<file path="config.mk">
export PLATFORM = ihp-sg13g2
export DESIGN_NAME = wb_uart_lite
export DESIGN_NICKNAME = d
export VERILOG_FILES = /design/src/rtl/wb_uart_pkg.sv /design/src/rtl/uart_bit_timer.sv /design/src/rtl/wb_uart_lite.sv
export SDC_FILE = /design/constraint.sdc
export NUM_CORES = 1
export LEC_CHECK = 0
export BUFFER_PORTS_ARGS = -buffer_cell sg13g2_buf_2
export CELL_PAD_IN_SITES_DETAIL_PLACEMENT = 2
export CELL_PAD_IN_SITES_GLOBAL_PLACEMENT = 2
export CORE_UTILIZATION = 38
export DETAILED_ROUTE_END_ITERATION = 16
export PLACE_DENSITY_LB_ADDON = 0.3
export SLEW_MARGIN = 20
export SYNTH_ARGS = -nofsm -noshare
export SYNTH_HDL_FRONTEND = slang
export SYNTH_SLANG_ARGS = --single-unit
</file>
<file path="constraint.sdc">
create_clock -name clock -period 1.8 [get_ports clock]
set_input_delay 0 -clock clock [delete_from_list [all_inputs] [get_ports clock]]
set_output_delay 0 -clock clock [all_outputs]
set_load 0.01 [all_outputs]
</file>
<file path="src/rtl/wb_uart_pkg.sv">
// rtl/wb_uart_pkg.sv - shared register map, STATUS bit indices and FSM encodings for wb_uart_lite
package wb_uart_pkg;

  localparam logic [1:0] REG_DATA   = 2'd0;
  localparam logic [1:0] REG_STATUS = 2'd1;
  localparam logic [1:0] REG_DIV    = 2'd2;
  localparam logic [1:0] REG_RSVD   = 2'd3;

  localparam int ST_TX_BUSY      = 0;
  localparam int ST_RX_VALID     = 1;
  localparam int ST_RX_OVERRUN   = 2;
  localparam int ST_RX_FRAME_ERR = 3;
  localparam int ST_LOOP         = 4;

  localparam logic [1:0] S_IDLE  = 2'd0;
  localparam logic [1:0] S_START = 2'd1;
  localparam logic [1:0] S_DATA  = 2'd2;
  localparam logic [1:0] S_STOP  = 2'd3;

endpackage

</file>
<file path="src/rtl/uart_bit_timer.sv">
// rtl/uart_bit_timer.sv - down-counting bit timer, ticks at terminal count and reloads from the live divisor
module uart_bit_timer #(
  parameter int DIV_W = 16
) (
  input  logic             clock,
  input  logic             reset,
  input  logic [DIV_W-1:0] i_div,
  input  logic             i_load,
  input  logic             i_load_half,
  input  logic             i_run,
  output logic             o_tick
);

  logic [DIV_W-1:0] r_cnt;

  assign o_tick = i_run && (r_cnt == '0);

  // Reloading from i_div at each tick makes a divisor change land on the next bit boundary.
  always_ff @(posedge clock) begin
    if (reset) begin
      r_cnt <= '0;
    end else if (i_load) begin
      r_cnt <= i_div - DIV_W'(1);
    end else if (i_load_half) begin
      r_cnt <= (i_div >> 1) - DIV_W'(1);
    end else if (o_tick) begin
      r_cnt <= i_div - DIV_W'(1);
    end else if (i_run) begin
      r_cnt <= r_cnt - DIV_W'(1);
    end
  end

endmodule

</file>
<file path="src/rtl/wb_uart_lite.sv">
// rtl/wb_uart_lite.sv - Wishbone classic 8N1 UART; WB_UART_LOOPBACK_EN adds STATUS bit4 internal loopback
module wb_uart_lite
  import wb_uart_pkg::*;
#(
  parameter int CLK_DIV_RESET = 1042,
  parameter int DIV_W         = 16
) (
  input  logic        clock,
  input  logic        reset,
  input  logic [3:0]  wb_adr_i,
  input  logic [31:0] wb_dat_i,
  output logic [31:0] wb_dat_o,
  input  logic        wb_we_i,
  input  logic [3:0]  wb_sel_i,
  input  logic        wb_stb_i,
  input  logic        wb_cyc_i,
  output logic        wb_ack_o,
  output logic        uart_tx,
  input  logic        uart_rx
);

  logic             r_ack;
  logic [DIV_W-1:0] r_div;
  logic [1:0]       w_sel;
  logic             w_acc, w_wr, w_rd, w_data_rd, w_st_wr;
  logic [DIV_W-1:0] w_div_new;
  logic [31:0]      w_rd_data;
  logic             w_unused;

  logic [1:0] r_tx_state;
  logic [7:0] r_tx_shift;
  logic [2:0] r_tx_bit;
  logic       w_tx_busy, w_tx_start, w_tx_tick, w_tx_line;

  logic       r_rx_s1, r_rx_s2, r_rx_prev, r_rx_hold;
  logic [1:0] r_rx_state;
  logic [7:0] r_rx_shift, r_rx_data;
  logic [2:0] r_rx_bit;
  logic       r_rx_valid, r_rx_overrun, r_rx_ferr;
  logic       w_rx_in, w_rx_fall, w_rx_run, w_rx_tick, w_rx_done, w_rx_bad;

  assign w_unused  = ^{wb_adr_i[1:0], wb_sel_i, wb_dat_i};
  assign w_sel     = wb_adr_i[3:2];
  // Side effects happen in the ack cycle only, while the master still holds the request.
  assign w_acc     = r_ack && wb_cyc_i && wb_stb_i;
  assign w_wr      = w_acc && wb_we_i;
  assign w_rd      = w_acc && !wb_we_i;
  assign w_data_rd = w_rd && (w_sel == REG_DATA);
  assign w_st_wr   = w_wr && (w_sel == REG_STATUS);
  assign w_div_new = wb_dat_i[DIV_W-1:0];
  assign wb_ack_o  = r_ack;
  assign wb_dat_o  = r_ack ? w_rd_data : 32'h0;

  always_ff @(posedge clock) begin
    if (reset) begin
      r_ack <= 1'b0;
      r_div <= DIV_W'(CLK_DIV_RESET);
    end else begin
      r_ack <= wb_cyc_i && wb_stb_i && !r_ack;
      if (w_wr && (w_sel == REG_DIV)) begin
        r_div <= (w_div_new < DIV_W'(2)) ? DIV_W'(2) : w_div_new;
      end
    end
  end

`ifdef WB_UART_LOOPBACK_EN
  logic r_loop;
  always_ff @(posedge clock) begin
    if (reset) begin
      r_loop <= 1'b0;
    end else if (w_st_wr) begin
      r_loop <= wb_dat_i[ST_LOOP];
    end
  end
  assign w_rx_in = r_loop ? w_tx_line : uart_rx;
  assign uart_tx = r_loop ? 1'b1 : w_tx_line;
`else
  assign w_rx_in = uart_rx;
  assign uart_tx = w_tx_line;
`endif

  always_comb begin
    w_rd_data = 32'h0;
    case (w_sel)
      REG_DATA:   w_rd_data[7:0] = r_rx_data;
      REG_STATUS: begin
        w_rd_data[ST_TX_BUSY]      = w_tx_busy;
        w_rd_data[ST_RX_VALID]     = r_rx_valid;
        w_rd_data[ST_RX_OVERRUN]   = r_rx_overrun;
        w_rd_data[ST_RX_FRAME_ERR] = r_rx_ferr;
`ifdef WB_UART_LOOPBACK_EN
        w_rd_data[ST_LOOP]         = r_loop;
`else
        w_rd_data[ST_LOOP]         = 1'b0;
`endif
      end
      REG_DIV:    w_rd_data = 32'(r_div);
      REG_RSVD:   w_rd_data = 32'h0;
      default:    w_rd_data = 32'h0;
    endcase
  end

  // Transmitter
  assign w_tx_busy  = (r_tx_state != S_IDLE);
  assign w_tx_start = w_wr && (w_sel == REG_DATA) && !w_tx_busy;

  uart_bit_timer #(.DIV_W(DIV_W)) u_tx_timer (
    .clock       (clock),
    .reset       (reset),
    .i_div       (r_div),
    .i_load      (w_tx_start),
    .i_load_half (1'b0),
    .i_run       (w_tx_busy),
    .o_tick      (w_tx_tick)
  );

  always_ff @(posedge clock) begin
    if (reset) begin
      r_tx_state <= S_IDLE;
      r_tx_shift <= 8'h0;
      r_tx_bit   <= 3'd0;
    end else begin
      case (r_tx_state)
        S_IDLE: if (w_tx_start) begin
          r_tx_shift <= wb_dat_i[7:0];
          r_tx_bit   <= 3'd0;
          r_tx_state <= S_START;
        end
        S_START: if (w_tx_tick) r_tx_state <= S_DATA;
        S_DATA: if (w_tx_tick) begin
          r_tx_shift <= r_tx_shift >> 1;
          r_tx_bit   <= r_tx_bit + 3'd1;
          if (r_tx_bit == 3'd7) r_tx_state <= S_STOP;
        end
        S_STOP: if (w_tx_tick) r_tx_state <= S_IDLE;
        default: r_tx_state <= S_IDLE;
      endcase
    end
  end

  always_comb begin
    w_tx_line = 1'b1;
    case (r_tx_state)
      S_START: w_tx_line = 1'b0;
      S_DATA:  w_tx_line = r_tx_shift[0];
      default: w_tx_line = 1'b1;
    endcase
  end

  // Receiver
  assign w_rx_fall = r_rx_prev && !r_rx_s2;
  assign w_rx_run  = (r_rx_state != S_IDLE) && !r_rx_hold;
  assign w_rx_done = (r_rx_state == S_STOP) && w_rx_tick && r_rx_s2;
  assign w_rx_bad  = (r_rx_state == S_STOP) && w_rx_tick && !r_rx_s2;

  uart_bit_timer #(.DIV_W(DIV_W)) u_rx_timer (
    .clock       (clock),
    .reset       (reset),
    .i_div       (r_div),
    .i_load      (1'b0),
    .i_load_half ((r_rx_state == S_IDLE) && w_rx_fall),
    .i_run       (w_rx_run),
    .o_tick      (w_rx_tick)
  );

  always_ff @(posedge clock) begin
    if (reset) begin
      r_rx_s1    <= 1'b1;
      r_rx_s2    <= 1'b1;
      r_rx_prev  <= 1'b1;
      r_rx_state <= S_IDLE;
      r_rx_shift <= 8'h0;
      r_rx_bit   <= 3'd0;
      r_rx_hold  <= 1'b0;
    end else begin
      r_rx_s1   <= w_rx_in;
      r_rx_s2   <= r_rx_s1;
      r_rx_prev <= r_rx_s2;
      case (r_rx_state)
        S_IDLE: if (w_rx_fall) begin
          r_rx_bit   <= 3'd0;
          r_rx_state <= S_START;
        end
        // A start bit that is high again at mid-bit was a glitch.
        S_START: if (w_rx_tick) r_rx_state <= r_rx_s2 ? S_IDLE : S_DATA;
        S_DATA: if (w_rx_tick) begin
          r_rx_shift <= {r_rx_s2, r_rx_shift[7:1]};
          r_rx_bit   <= r_rx_bit + 3'd1;
          if (r_rx_bit == 3'd7) r_rx_state <= S_STOP;
        end
        S_STOP: begin
          if (r_rx_hold) begin
            if (r_rx_s2) begin
              r_rx_hold  <= 1'b0;
              r_rx_state <= S_IDLE;
            end
          end else if (w_rx_tick) begin
            if (r_rx_s2) r_rx_state <= S_IDLE;
            else         r_rx_hold  <= 1'b1;
          end
        end
        default: r_rx_state <= S_IDLE;
      endcase
    end
  end

  always_ff @(posedge clock) begin
    if (reset) begin
      r_rx_data    <= 8'h0;
      r_rx_valid   <= 1'b0;
      r_rx_overrun <= 1'b0;
      r_rx_ferr    <= 1'b0;
    end else begin
      if (w_rx_done) begin
        r_rx_data  <= r_rx_shift;
        r_rx_valid <= 1'b1;
      end else if (w_data_rd) begin
        r_rx_valid <= 1'b0;
      end
      if (w_st_wr && wb_dat_i[ST_RX_OVERRUN]) r_rx_overrun <= 1'b0;
      if (w_rx_done && r_rx_valid && !w_data_rd) r_rx_overrun <= 1'b1;
      if (w_st_wr && wb_dat_i[ST_RX_FRAME_ERR]) r_rx_ferr <= 1'b0;
      if (w_rx_bad) r_rx_ferr <= 1'b1;
    end
  end

endmodule
</file>
==> results of run 1 <==
placed cells by master (no fill, tap or decap), drive strengths merged, types with 19 or more instances in the layout:
master         n
buf          128
nand2         99
dfrbpq        90
tiehi         90
a21oi         76
nor2          72
o21ai         51
nor3          42
a22oi         24
inv           23
dlygate4sd3   20
nor4          19
tightest hold or removal path, delay by kind of cell:
family	cells	cell delay, ns
compound gates	1	0.06
buf+inv	1	0.08
simple gates	2	0.20
worst min-delay path by stage:
stage	startpoint	to	slack (ns)
6_report	wb_stb_i	r_div[12]	0.08
5_1_grt	wb_we_i	r_div[15]	0.06
4_1_cts	wb_stb_i	r_div[14]	0.06
3_5_place_dp	uart_rx	r_rx_s1	0.17
3_3_place_gp	uart_rx	r_rx_s1	0.16
2_1_floorplan	wb_cyc_i	wb_ack_o	0.1
power breakdown:
| part | internal (mW) | switching, mW |
|---|---|---|
| clock network | 1.34 | 0.658 |
| registers | 3.00 | 0.165 |
| logic | 0.812 | 1.35 |
repair_timing:
item,in CTS,in global routing
hold buffers,20,0
endpoints found under the setup margin,0,0
hold endpoints to repair,21,0
logic make-up (layout without fill, tap and decap cells):
family          after synthesis  after routing  share of synthesized area (%)
compound gates              165            165                           15.5
mux                          13             13                           2.28
flops                        90             90                           42.6
other cells                   2            106                          0.140
buf+inv                      99            171                           7.24
simple gates                330            330                           28.1
xor+xnor                     29             29                           4.07
flip-flops by register name, summed over array words and instances, names as in the netlist, 2 cells and up:
| name | count |
|---|---|
| u_tx_timer.r_cnt | 16 |
| r_tx_state | 2 |
| r_rx_shift | 8 |
| r_tx_bit | 3 |
| u_rx_timer.r_cnt | 16 |
| r_div | 16 |
| r_rx_state | 2 |
| r_rx_data | 8 |
| r_tx_shift | 8 |
| r_rx_bit | 3 |
layout make-up:
class / instances / area share [%]
Tie cell: 106 / 6.17
Clock inverter: 6 / 0.262
Multi-Input combinational cell: 537 / 41.5
Inverter: 17 / 0.742
Timing Repair Buffer: 131 / 9.91
Clock buffer: 17 / 6.01
Sequential cell: 90 / 35.4
metrics by stage:
step,setup slack [ns],instances
2_1_floorplan,0.391,832
3_3_place_gp,0.238,861
3_5_place_dp,0.154,861
4_1_cts,0.134,904
5_1_grt,0.0225,904
6_report,0.125,904
per-layer routing:
metal / GRT usage, % / wire length [um] / vias up
Metal5: 0 / 0 / -
Metal1: - / - / 2787
Metal3: 14.0 / 11500 / 79
Metal2: 24.0 / 14800 / 2641
Metal4: 0 / 712 / 0
==> impl_results.html, run 1 <==
<table>
<tr><th>Metric</th><th>Value</th></tr>
<tr><th colspan="2">Floorplan</th></tr>
<tr><td>Num ports</td><td>80</td></tr>
<tr><td>Die Footprint</td><td>40000 um^2</td></tr>
<tr><td>Effective utilization at floorplan</td><td>38.7%</td></tr>
<tr><td>Tap cell count</td><td>0</td></tr>
<tr><td>Die boundary width</td><td>200 um</td></tr>
<tr><td>Core Region</td><td>26800 um^2</td></tr>
<tr><td>Y dimension of the die</td><td>about 200 um</td></tr>
<tr><td>Number of cell rows</td><td>43</td></tr>
<tr><th colspan="2">Global route</th></tr>
<tr><td>Congestion Overflow GR</td><td>0</td></tr>
<tr><td>Largest net degree at the start of global routing</td><td>17</td></tr>
<tr><td>Antenna violations before repair</td><td>0</td></tr>
<tr><td>Wire length of the first global-routing pass</td><td>42200 um</td></tr>
<tr><td>Vias in the first global route</td><td>between 6000 and 7000</td></tr>
<tr><td>Global router's overall resource usage</td><td>9.26%</td></tr>
<tr><th colspan="2">Drt</th></tr>
<tr><td>Via count</td><td>around 5500</td></tr>
<tr><td>WL final</td><td>27000 um</td></tr>
<tr><td>Final routed wire length divided by cell count</td><td>29.8 um</td></tr>
<tr><td>First-pass iteration count of the detailed router</td><td>4</td></tr>
<tr><td>Number of DRC violations after detailed-routing iteration 0</td><td>242</td></tr>
<tr><td>Vias per cell</td><td>6.09</td></tr>
<tr><td>DRC Markers</td><td>0</td></tr>
<tr><td>Antenna viol nets, final</td><td>0</td></tr>
<tr><th colspan="2">Min path</th></tr>
<tr><td>Number of cells traversed by the worst hold path</td><td>4</td></tr>
<tr><td>Class of the worst hold path</td><td>in2reg</td></tr>
<tr><th colspan="2">Final layout</th></tr>
<tr><td>Final core area utilization</td><td>46.6%</td></tr>
<tr><td>Area occupied by multi-input gates</td><td>5180 um^2</td></tr>
<tr><td>Ant. Diodes</td><td>0</td></tr>
<tr><td>Count of fill cells added during filler insertion</td><td>1778</td></tr>
<tr><td>Net count reported at finish</td><td>approximately 950</td></tr>
<tr><td>Share of cells above drive strength 1</td><td>under 10%</td></tr>
<tr><td>Area growth, synth to finish</td><td>20.4%</td></tr>
<tr><td>FF+latch area</td><td>4410 um^2</td></tr>
<tr><td>Summed area of non-filler cells in the final layout</td><td>around 12000 um^2</td></tr>
<tr><th colspan="2">CTS</th></tr>
<tr><td>Clock tree root driver cell</td><td>sg13g2_buf_8</td></tr>
<tr><td>Clock-pin transition on the worst setup and hold timing paths</td><td>0.03 ns</td></tr>
<tr><td>CTS tree</td><td>built</td></tr>
<tr><td>Number of resized instances in the post-cts repair step</td><td>0</td></tr>
<tr><td>CTS buffer count</td><td>17</td></tr>
<tr><td>Clock latency of the later-clocked register in the worst-skew pair</td><td>0.30 ns</td></tr>
<tr><td>H-tree level count</td><td>4</td></tr>
<tr><td>Worst-case clock buffer depth</td><td>2</td></tr>
<tr><td>Setup Buffers After CTS</td><td>0</td></tr>
<tr><td>Clock Sink Count</td><td>90</td></tr>
<tr><th colspan="2">Run status</th></tr>
<tr><td>Failing checks</td><td>max-fanout violations</td></tr>
<tr><td>Status</td><td>complete, but fails checks</td></tr>
<tr><th colspan="2">Synthesis</th></tr>
<tr><td>Biggest area consumer among synthesized cells</td><td>sg13g2_dfrbpq_1</td></tr>
<tr><td>Synth cell count leaders</td><td>sg13g2_nand2_1 (99), sg13g2_dfrbpq_1 (90), sg13g2_a21oi_1 (75), sg13g2_buf_1 (70), sg13g2_nor2_1 (70)</td></tr>
<tr><td>Cells taking the most area after synthesis</td><td>sg13g2_dfrbpq_1 (43%), sg13g2_nand2_1 (6.9%), sg13g2_a21oi_1 (6.6%)</td></tr>
<tr><td>Post-synthesis sequential area ratio</td><td>42.6%</td></tr>
<tr><td>Number of standard cells after synthesis</td><td>728</td></tr>
<tr><td>Number of distinct library cell variants in the gate-level netlist after synthesis</td><td>36</td></tr>
<tr><td>Number of warnings printed during yosys synthesis</td><td>1</td></tr>
<tr><td>Most frequently used flop master after synthesis</td><td>sg13g2_dfrbpq_1</td></tr>
<tr><td>Count leader, synth</td><td>sg13g2_nand2_1</td></tr>
<tr><td>Mean cell area of the mapped netlist</td><td>approximately 14 um^2</td></tr>
<tr><td>Synthesized area</td><td>between 10000 and 15000 um^2</td></tr>
<tr><td>Share of Yosys cell area claimed by the top area cell type</td><td>42.6%</td></tr>
<tr><td>Register bit total from synthesis</td><td>90</td></tr>
<tr><th colspan="2">Setup path</th></tr>
<tr><td>Critical Path End</td><td>r_rx_overrun</td></tr>
<tr><td>Critical path origin</td><td>u_rx_timer.r_cnt[4]</td></tr>
<tr><td>Data required time of the worst path</td><td>~2 ns</td></tr>
<tr><td>CP Data Arrival Time</td><td>about 1.9 ns</td></tr>
<tr><td>Critical R2R Launch</td><td>u_rx_timer.r_cnt[4]</td></tr>
<tr><td>Cell occurring most often along the worst timing path</td><td>sg13g2_buf_1</td></tr>
<tr><td>Delay of the slowest cell on the worst path</td><td>0.24 ns</td></tr>
<tr><td>Critical Path Start Type</td><td>flop</td></tr>
<tr><td>Number of stages on the worst setup path</td><td>9</td></tr>
<tr><td>Setup slack on the worst flop-to-flop path</td><td>roughly 0.13 ns</td></tr>
<tr><td>Cell with the largest stage delay on the worst path</td><td>sg13g2_nor4_1</td></tr>
<tr><td>Worst reg2reg path endpoint</td><td>r_rx_overrun</td></tr>
<tr><td>Kind of end point of the critical path</td><td>flop</td></tr>
<tr><td>Sum of buffers and inverters on the critical path</td><td>3</td></tr>
<tr><td>Ordered cell list for the critical path</td><td>nor4_1 &gt; nand4_1 &gt; buf_1 &gt; or2_1 &gt; nor3_1 &gt; buf_1 &gt; buf_8 &gt; a22oi_1 &gt; nor2_1</td></tr>
<tr><td>CP Max Fanout</td><td>8</td></tr>
<tr><td>Kind of cell adding the most delay to the critical path</td><td>simple AND/OR/NAND/NOR gates</td></tr>
<tr><td>Worst Reg-to-Reg Cells</td><td>9</td></tr>
<tr><td>Crit Path Category</td><td>reg2reg</td></tr>
<tr><th colspan="2">STA</th></tr>
<tr><td>Maximum clock skew at final layout</td><td>0.0107 ns</td></tr>
<tr><td>Share of the clock period used by the worst path after layout</td><td>between 90 and 100%</td></tr>
<tr><td>Minimum period implied by the final worst setup slack</td><td>roughly 1.7 ns</td></tr>
<tr><td>Pins Over Slew Limit</td><td>0</td></tr>
<tr><td>Setup violators final</td><td>0</td></tr>
<tr><td>Setup repair after global routing missed its margin</td><td>false</td></tr>
<tr><td>Minimum hold slack</td><td>0.0751 ns</td></tr>
<tr><td>Count of final hold-check violations</td><td>0</td></tr>
<tr><td>Pin slew with the least headroom to its limit</td><td>0.451 ns</td></tr>
<tr><td>Worst slew margin</td><td>82.0%</td></tr>
<tr><td>Setup_tns</td><td>0 ns</td></tr>
<tr><td>Fmax</td><td>between 500 and 600 MHz</td></tr>
<tr><td>Number of max-fanout violations in the final report</td><td>1</td></tr>
<tr><th colspan="2">Placed design</th></tr>
<tr><td>GPL Wtd Cong</td><td>0.549</td></tr>
<tr><td>HPWL after detailed placement</td><td>20200 um</td></tr>
<tr><td>IO Port Bufs</td><td>a little over 40</td></tr>
<tr><td>Placed standard-cell area</td><td>11400 um^2</td></tr>
<tr><th colspan="2">Power and ir drop</th></tr>
<tr><td>Leakage</td><td>936 nW</td></tr>
<tr><td>Pwr Density</td><td>588 nW/um^2</td></tr>
<tr><td>Worst IR Drop VDD</td><td>18.0 mV</td></tr>
<tr><td>Power Total</td><td>7.33 mW</td></tr>
<tr><th colspan="2">Run</th></tr>
<tr><td>Maximum Capacitance Violations</td><td>0</td></tr>
</table>
Note: power is estimated with default switching activity, not from simulation.
==> run 2, diff against run 1 <==
Clock period 1.8 ns to 1.68 ns, I/O delays scaled along.
==> impl_results.html, run 2 (same netlist as run 1, synthesis figures left out) <==
<table>
<tr><th>Metric</th><th>Value</th></tr>
<tr><th colspan="2">Drt</th></tr>
<tr><td>First-pass iteration count of the detailed router</td><td>6</td></tr>
<tr><td>Antenna viol nets, final</td><td>0</td></tr>
<tr><td>Vias per cell</td><td>6.05</td></tr>
<tr><td>Metal2 routed wirelength after detailed routing</td><td>15000 um</td></tr>
<tr><td>Final routed wire length divided by cell count</td><td>~30 um</td></tr>
<tr><td>DRC Markers</td><td>0</td></tr>
<tr><td>Routed wire length on Metal3</td><td>11500 um</td></tr>
<tr><td>Via count</td><td>around 5500</td></tr>
<tr><td>WL final</td><td>between 20000 and 30000 um</td></tr>
<tr><td>Number of DRC violations after detailed-routing iteration 0</td><td>332</td></tr>
<tr><td>Metal4 wire len</td><td>749 um</td></tr>
<tr><th colspan="2">CTS</th></tr>
<tr><td>Worst-case clock buffer depth</td><td>2</td></tr>
<tr><td>Clock-pin transition on the worst setup and hold timing paths</td><td>0.03 ns</td></tr>
<tr><td>CTS tree</td><td>built</td></tr>
<tr><td>H-tree level count</td><td>4</td></tr>
<tr><td>CTS buffer count</td><td>17</td></tr>
<tr><td>Clock latency of the later-clocked register in the worst-skew pair</td><td>0.30 ns</td></tr>
<tr><td>Clock tree root driver cell</td><td>sg13g2_buf_8</td></tr>
<tr><td>Number of resized instances in the post-cts repair step</td><td>0</td></tr>
<tr><td>Clock Sink Count</td><td>90</td></tr>
<tr><th colspan="2">STA</th></tr>
<tr><td>Pin slew with the least headroom to its limit</td><td>0.371 ns</td></tr>
<tr><td>Setup violators final</td><td>0</td></tr>
<tr><td>Worst slew margin</td><td>85.2%</td></tr>
<tr><td>Fmax</td><td>643 MHz</td></tr>
<tr><td>Minimum period implied by the final worst setup slack</td><td>about 1.6 ns</td></tr>
<tr><td>Share of the clock period used by the worst path after layout</td><td>92.6%</td></tr>
<tr><td>Number of max-fanout violations in the final report</td><td>1</td></tr>
<tr><td>Setup repair after global routing missed its margin</td><td>false</td></tr>
<tr><td>Maximum clock skew at final layout</td><td>roughly 0.0046 ns</td></tr>
<tr><td>Pins Over Slew Limit</td><td>0</td></tr>
<tr><td>Setup_tns</td><td>0 ns</td></tr>
<tr><td>Minimum hold slack</td><td>between 0.05 and 0.06 ns</td></tr>
<tr><td>Count of final hold-check violations</td><td>0</td></tr>
<tr><th colspan="2">Setup path</th></tr>
<tr><td>Data required time of the worst path</td><td>1.85 ns</td></tr>
<tr><td>CP Max Fanout</td><td>8</td></tr>
<tr><td>Worst reg2reg path endpoint</td><td>r_rx_data[7]</td></tr>
<tr><td>Delay of the slowest cell on the worst path</td><td>0.22 ns</td></tr>
<tr><td>Ordered cell list for the critical path</td><td>nor4_1 &gt; nand4_1 &gt; buf_2 &gt; or2_1 &gt; nor3_1 &gt; buf_1 &gt; buf_8 &gt; nand2_1 &gt; a21oi_1</td></tr>
<tr><td>Setup slack on the worst flop-to-flop path</td><td>0.12 ns</td></tr>
<tr><td>Critical R2R Launch</td><td>u_rx_timer.r_cnt[5]</td></tr>
<tr><td>Crit Path Category</td><td>reg2reg</td></tr>
<tr><td>Kind of end point of the critical path</td><td>flop</td></tr>
<tr><td>Critical Path Start Type</td><td>flop</td></tr>
<tr><td>Worst Reg-to-Reg Cells</td><td>9</td></tr>
<tr><td>Cell with the largest stage delay on the worst path</td><td>sg13g2_nor4_1</td></tr>
<tr><td>CP Data Arrival Time</td><td>1.72 ns</td></tr>
<tr><th colspan="2">Final layout</th></tr>
<tr><td>Share of cells above drive strength 1</td><td>8.98%</td></tr>
<tr><td>Most frequent cells in the layout</td><td>sg13g2_nand2_1 (99), sg13g2_dfrbpq_1 (90), sg13g2_tiehi (90)</td></tr>
<tr><td>Ant. Diodes</td><td>0</td></tr>
<tr><td>Registers with the highest flip-flop counts</td><td>r_div: 16 flops, u_rx_timer.r_cnt: 16 flops, u_tx_timer.r_cnt: 16 flops</td></tr>
<tr><td>Count of fill cells added during filler insertion</td><td>1770</td></tr>
<tr><td>Net count reported at finish</td><td>about 960</td></tr>
<tr><td>Area growth, synth to finish</td><td>21.6%</td></tr>
<tr><td>Final core area utilization</td><td>between 40% and 50%</td></tr>
<tr><td>Most common cell after layout, fill and taps aside</td><td>sg13g2_nand2_1</td></tr>
<tr><td>Cell Count, Final, Fillers Out</td><td>913</td></tr>
<tr><th colspan="2">Floorplan</th></tr>
<tr><td>Die boundary width</td><td>200 um</td></tr>
<tr><td>Tap cell count</td><td>0</td></tr>
<tr><td>Number of cell rows</td><td>43</td></tr>
<tr><td>Y dimension of the die</td><td>~200 um</td></tr>
<tr><td>Num ports</td><td>80</td></tr>
<tr><td>Effective utilization at floorplan</td><td>38.7%</td></tr>
<tr><td>Core Region</td><td>26800 um^2</td></tr>
<tr><td>Die Footprint</td><td>40000 um^2</td></tr>
<tr><th colspan="2">Global route</th></tr>
<tr><td>Largest net degree at the start of global routing</td><td>17</td></tr>
<tr><td>Vias in the first global route</td><td>~6000</td></tr>
<tr><td>Antenna violations before repair</td><td>0</td></tr>
<tr><td>Global router's overall resource usage</td><td>9.24%</td></tr>
<tr><td>Wire length of the first global-routing pass</td><td>42000 um</td></tr>
<tr><td>Congestion Overflow GR</td><td>0</td></tr>
<tr><th colspan="2">Min path</th></tr>
<tr><td>Worst min-delay path endpoint</td><td>r_div[15]</td></tr>
<tr><td>Number of cells traversed by the worst hold path</td><td>4</td></tr>
<tr><td>Min-Delay Startpoint</td><td>wb_stb_i</td></tr>
<tr><td>Class of the worst hold path</td><td>in2reg</td></tr>
<tr><th colspan="2">Run status</th></tr>
<tr><td>Failing checks</td><td>max-fanout violations</td></tr>
<tr><td>Status</td><td>complete, but fails checks</td></tr>
<tr><th colspan="2">Placed design</th></tr>
<tr><td>Placed cell count</td><td>866</td></tr>
<tr><td>HPWL after detailed placement</td><td>slightly above 20000 um</td></tr>
<tr><td>IO Port Bufs</td><td>around 40</td></tr>
<tr><td>GPL Wtd Cong</td><td>between 0.5 and 0.6</td></tr>
<tr><th colspan="2">Power and ir drop</th></tr>
<tr><td>Leakage</td><td>927 nW</td></tr>
<tr><td>Pwr Density</td><td>638 nW/um^2</td></tr>
<tr><td>Worst IR Drop VDD</td><td>19.4 mV</td></tr>
<tr><th colspan="2">Run</th></tr>
<tr><td>Maximum Capacitance Violations</td><td>0</td></tr>
</table>
[run 2: cell types whose count changed in the layout (fill, tap and decap cells not counted), sizes merged]
cell	previous run	this run
buf	128	137
[run 2: worst max-delay path: cells and delay by family, from the launching register on]
kind                   cells  cell delay [ns]
buffers and inverters      3             0.41
AND/OR/NAND/NOR            5             0.72
flip-flops                 1             0.21
AO/OA/AOI/OAI              1             0.10
[run 2: per-layer routing]
metal	global-route usage [%]	vias up	part of all wire, %
Metal4	0.255	0	2.7
Metal3	13.7	96	42
Metal1	-	2810	-
Metal2	24.0	2614	55
Metal5	0	-	0
[run 2: layout make-up]
class                           count  area (um^2)  area share [%]
Sequential cell                    90         4410            35.0
Timing Repair Buffer              140         1360            10.8
Multi-Input combinational cell    537         5180            41.1
Clock inverter                      6         32.7           0.259
Tie cell                          106          769            6.11
Clock buffer                       17          749            5.95
Inverter                           17         92.5           0.735
[run 2: worst max-delay path by stage]
stage / startpoint / to / cells past startpoint
2_1_floorplan: r_div[6] / u_rx_timer.r_cnt[15] / 9
3_3_place_gp: u_tx_timer.r_cnt[3] / r_tx_state[0] / 8
3_5_place_dp: u_tx_timer.r_cnt[3] / r_tx_state[0] / 8
4_1_cts: u_tx_timer.r_cnt[3] / r_tx_state[0] / 8
5_1_grt: r_div[6] / u_rx_timer.r_cnt[15] / 7
6_report: u_rx_timer.r_cnt[5] / r_rx_data[7] / 9
[run 2: report_power, final]
| part | internal (mW) | switching [mW] |
|---|---|---|
| clock | 1.44 | 0.714 |
| combinational | 1.00 | 1.50 |
| sequential | 3.21 | 0.160 |
| total | 5.66 | 2.37 |
[run 2: repair_timing]
item / CTS / global route
hold endpoints to repair: 22 / 0
setup buffers: 0 / 4
setup endpoints to repair: 0 / 5
hold buffers: 20 / 0
[run 2: metrics by stage]
step / instance area [um^2] / total power [mW] / setup slack, ns
after global placement: 11400 / 5.56 / 0.168
final: 12600 / 8.03 / 0.125
after floorplan: 11100 / 4.98 / 0.271
after global routing: 12600 / 8.39 / 0.0523
after CTS: 12500 / 7.92 / 0.0951
after detailed placement: 11400 / 5.68 / 0.115
==> run 3, diff against run 2 <==
Settings changed: RECOVER_POWER set to 50.
==> impl_results.html, run 3 (same netlist as run 1, synthesis figures left out) <==
<table>
<tr><th>Metric</th><th>Value</th></tr>
<tr><th colspan="2">Run status</th></tr>
<tr><td>Status</td><td>complete, but fails checks</td></tr>
<tr><td>Failing checks</td><td>max-fanout violations</td></tr>
<tr><th colspan="2">Final layout</th></tr>
<tr><td>Most common cell after layout, fill and taps aside</td><td>sg13g2_nand2_1</td></tr>
<tr><td>Area growth, synth to finish</td><td>21.3%</td></tr>
<tr><td>Registers with the highest flip-flop counts</td><td>r_div: 16 flops, u_rx_timer.r_cnt: 16 flops, u_tx_timer.r_cnt: 16 flops</td></tr>
<tr><td>Count of fill cells added during filler insertion</td><td>1780</td></tr>
<tr><td>Final core area utilization</td><td>46.9%</td></tr>
<tr><td>Ant. Diodes</td><td>0</td></tr>
<tr><td>Share of cells above drive strength 1</td><td>7.34%</td></tr>
<tr><td>Most frequent cells in the layout</td><td>sg13g2_nand2_1 (99), sg13g2_dfrbpq_1 (90), sg13g2_tiehi (90)</td></tr>
<tr><td>Net count reported at finish</td><td>955</td></tr>
<tr><th colspan="2">Setup path</th></tr>
<tr><td>Cell with the largest stage delay on the worst path</td><td>sg13g2_nor4_1</td></tr>
<tr><td>Data required time of the worst path</td><td>1.85 ns</td></tr>
<tr><td>Ordered cell list for the critical path</td><td>nor4_1 &gt; nand4_1 &gt; buf_2 &gt; or2_1 &gt; nor3_1 &gt; buf_1 &gt; buf_8 &gt; nand2_1 &gt; a21oi_1</td></tr>
<tr><td>Crit Path Category</td><td>reg2reg</td></tr>
<tr><td>Kind of end point of the critical path</td><td>flop</td></tr>
<tr><td>CP Data Arrival Time</td><td>1.72 ns</td></tr>
<tr><td>Worst Reg-to-Reg Cells</td><td>9</td></tr>
<tr><td>Critical Path Start Type</td><td>flop</td></tr>
<tr><td>CP Max Fanout</td><td>8</td></tr>
<tr><td>Delay of the slowest cell on the worst path</td><td>between 0.2 and 0.25 ns</td></tr>
<tr><th colspan="2">STA</th></tr>
<tr><td>Setup violators final</td><td>0</td></tr>
<tr><td>Pin slew with the least headroom to its limit</td><td>around 0.38 ns</td></tr>
<tr><td>Minimum hold slack</td><td>between 0.04 and 0.05 ns</td></tr>
<tr><td>Fmax</td><td>~640 MHz</td></tr>
<tr><td>Minimum setup slack in the final design</td><td>0.126 ns</td></tr>
<tr><td>Setup repair after global routing missed its margin</td><td>false</td></tr>
<tr><td>Pins Over Slew Limit</td><td>0</td></tr>
<tr><td>Share of the clock period used by the worst path after layout</td><td>92.5%</td></tr>
<tr><td>Number of max-fanout violations in the final report</td><td>1</td></tr>
<tr><td>Minimum period implied by the final worst setup slack</td><td>1.55 ns</td></tr>
<tr><td>Maximum clock skew at final layout</td><td>0.00484 ns</td></tr>
<tr><td>Worst slew margin</td><td>84.9%</td></tr>
<tr><td>Setup_tns</td><td>0 ns</td></tr>
<tr><td>Count of final hold-check violations</td><td>0</td></tr>
<tr><th colspan="2">Placed design</th></tr>
<tr><td>GPL Wtd Cong</td><td>0.545</td></tr>
<tr><td>Post-place setup slack</td><td>0.115 ns</td></tr>
<tr><td>HPWL after detailed placement</td><td>20600 um</td></tr>
<tr><td>IO Port Bufs</td><td>41</td></tr>
<tr><th colspan="2">Floorplan</th></tr>
<tr><td>Die boundary width</td><td>approximately 200 um</td></tr>
<tr><td>Effective utilization at floorplan</td><td>between 30% and 40%</td></tr>
<tr><td>Tap cell count</td><td>0</td></tr>
<tr><td>Die Footprint</td><td>40000 um^2</td></tr>
<tr><td>Num ports</td><td>80</td></tr>
<tr><td>Core Region</td><td>26800 um^2</td></tr>
<tr><td>Number of cell rows</td><td>43</td></tr>
<tr><td>Y dimension of the die</td><td>200 um</td></tr>
<tr><th colspan="2">CTS</th></tr>
<tr><td>Clock tree root driver cell</td><td>sg13g2_buf_8</td></tr>
<tr><td>CTS buffer count</td><td>17</td></tr>
<tr><td>Clock latency of the later-clocked register in the worst-skew pair</td><td>around 0.30 ns</td></tr>
<tr><td>Clock-pin transition on the worst setup and hold timing paths</td><td>roughly 0.030 ns</td></tr>
<tr><td>Clock Sink Count</td><td>90</td></tr>
<tr><td>Number of resized instances in the post-cts repair step</td><td>0</td></tr>
<tr><td>H-tree level count</td><td>4</td></tr>
<tr><td>CTS tree</td><td>built</td></tr>
<tr><td>Worst-case clock buffer depth</td><td>2</td></tr>
<tr><th colspan="2">Global route</th></tr>
<tr><td>Largest net degree at the start of global routing</td><td>17</td></tr>
<tr><td>Antenna violations before repair</td><td>0</td></tr>
<tr><td>Vias in the first global route</td><td>5982</td></tr>
<tr><td>Congestion Overflow GR</td><td>0</td></tr>
<tr><td>Global router's overall resource usage</td><td>9.24%</td></tr>
<tr><td>Wire length of the first global-routing pass</td><td>between 40000 and 50000 um</td></tr>
<tr><th colspan="2">Power and ir drop</th></tr>
<tr><td>Leakage</td><td>927 nW</td></tr>
<tr><td>Worst IR Drop VDD</td><td>19.5 mV</td></tr>
<tr><td>Power Total</td><td>8.02 mW</td></tr>
<tr><td>Pwr Density</td><td>639 nW/um^2</td></tr>
<tr><th colspan="2">Min path</th></tr>
<tr><td>Number of cells traversed by the worst hold path</td><td>4</td></tr>
<tr><td>Class of the worst hold path</td><td>in2reg</td></tr>
<tr><th colspan="2">Drt</th></tr>
<tr><td>DRC Markers</td><td>0</td></tr>
<tr><td>WL final</td><td>between 20000 and 30000 um</td></tr>
<tr><td>Final routed wire length divided by cell count</td><td>30.0 um</td></tr>
<tr><td>First-pass iteration count of the detailed router</td><td>5</td></tr>
<tr><td>Number of DRC violations after detailed-routing iteration 0</td><td>308</td></tr>
<tr><td>Vias per cell</td><td>6.06</td></tr>
<tr><td>Antenna viol nets, final</td><td>0</td></tr>
<tr><td>Via count</td><td>5530</td></tr>
<tr><th colspan="2">Run</th></tr>
<tr><td>Maximum Capacitance Violations</td><td>0</td></tr>
</table>
-- run 3: what timing repair did --
| item | 4_1_cts | 5_1_grt |
|---|---|---|
| setup buffers | 0 | 4 |
| hold endpoints to repair | 22 | 0 |
| hold buffers | 20 | 0 |
| endpoints found under the setup margin | 0 | 5 |
-- run 3: metal layers --
metal   vias to the layer above  routed length (um)  global-route usage (%)  share of wire, %
Metal1                     2812                   -                       -                 -
Metal2                     2636               15100                    24.0                55
Metal3                       82               11600                    13.7                42
Metal4                        0                 658                   0.255               2.4
Metal5                        -                   0                       0                 0
-- run 3: worst paths after layout --
path | startpoint | to | slack, ns
max reg2reg | u_rx_timer.r_cnt[5] | r_rx_data[7] | 0.13
min | wb_stb_i | r_div[15] | 0.05
max | u_rx_timer.r_cnt[5] | r_rx_data[7] | 0.13
min reg2reg | r_rx_s1 | r_rx_s2 | 0.29
-- run 3: area by class of cell --
type,count,area (um^2),share of cell area [%]
clock inverters,6,32.7,0.260
clock buffers,17,749,5.97
flip-flops and latches,90,4410,35.1
tie cells,106,769,6.13
inverters,17,92.5,0.737
repair buffers,140,1330,10.6
multi-input cells,537,5170,41.2
-- run 3: worst max-delay path, delay by kind of cell (launching register included) --
kind | cells | cell delay, ns
buffers and inverters | 3 | 0.41
AND/OR/NAND/NOR | 5 | 0.72
flip-flops | 1 | 0.21
AO/OA/AOI/OAI | 1 | 0.09
-- run 3: report_power, final --
group	internal [mW]	total [mW]	switching, mW
combinational	0.996	2.49	1.49
sequential	3.21	3.37	0.159
clock	1.44	2.15	0.717
-- run 3: through the flow --
step | instances | area, um^2
after CTS | 909 | 12500
final | 913 | 12600
after detailed placement | 866 | 11400
after global routing | 913 | 12600
after floorplan | 832 | 11100
after global placement | 866 | 11400
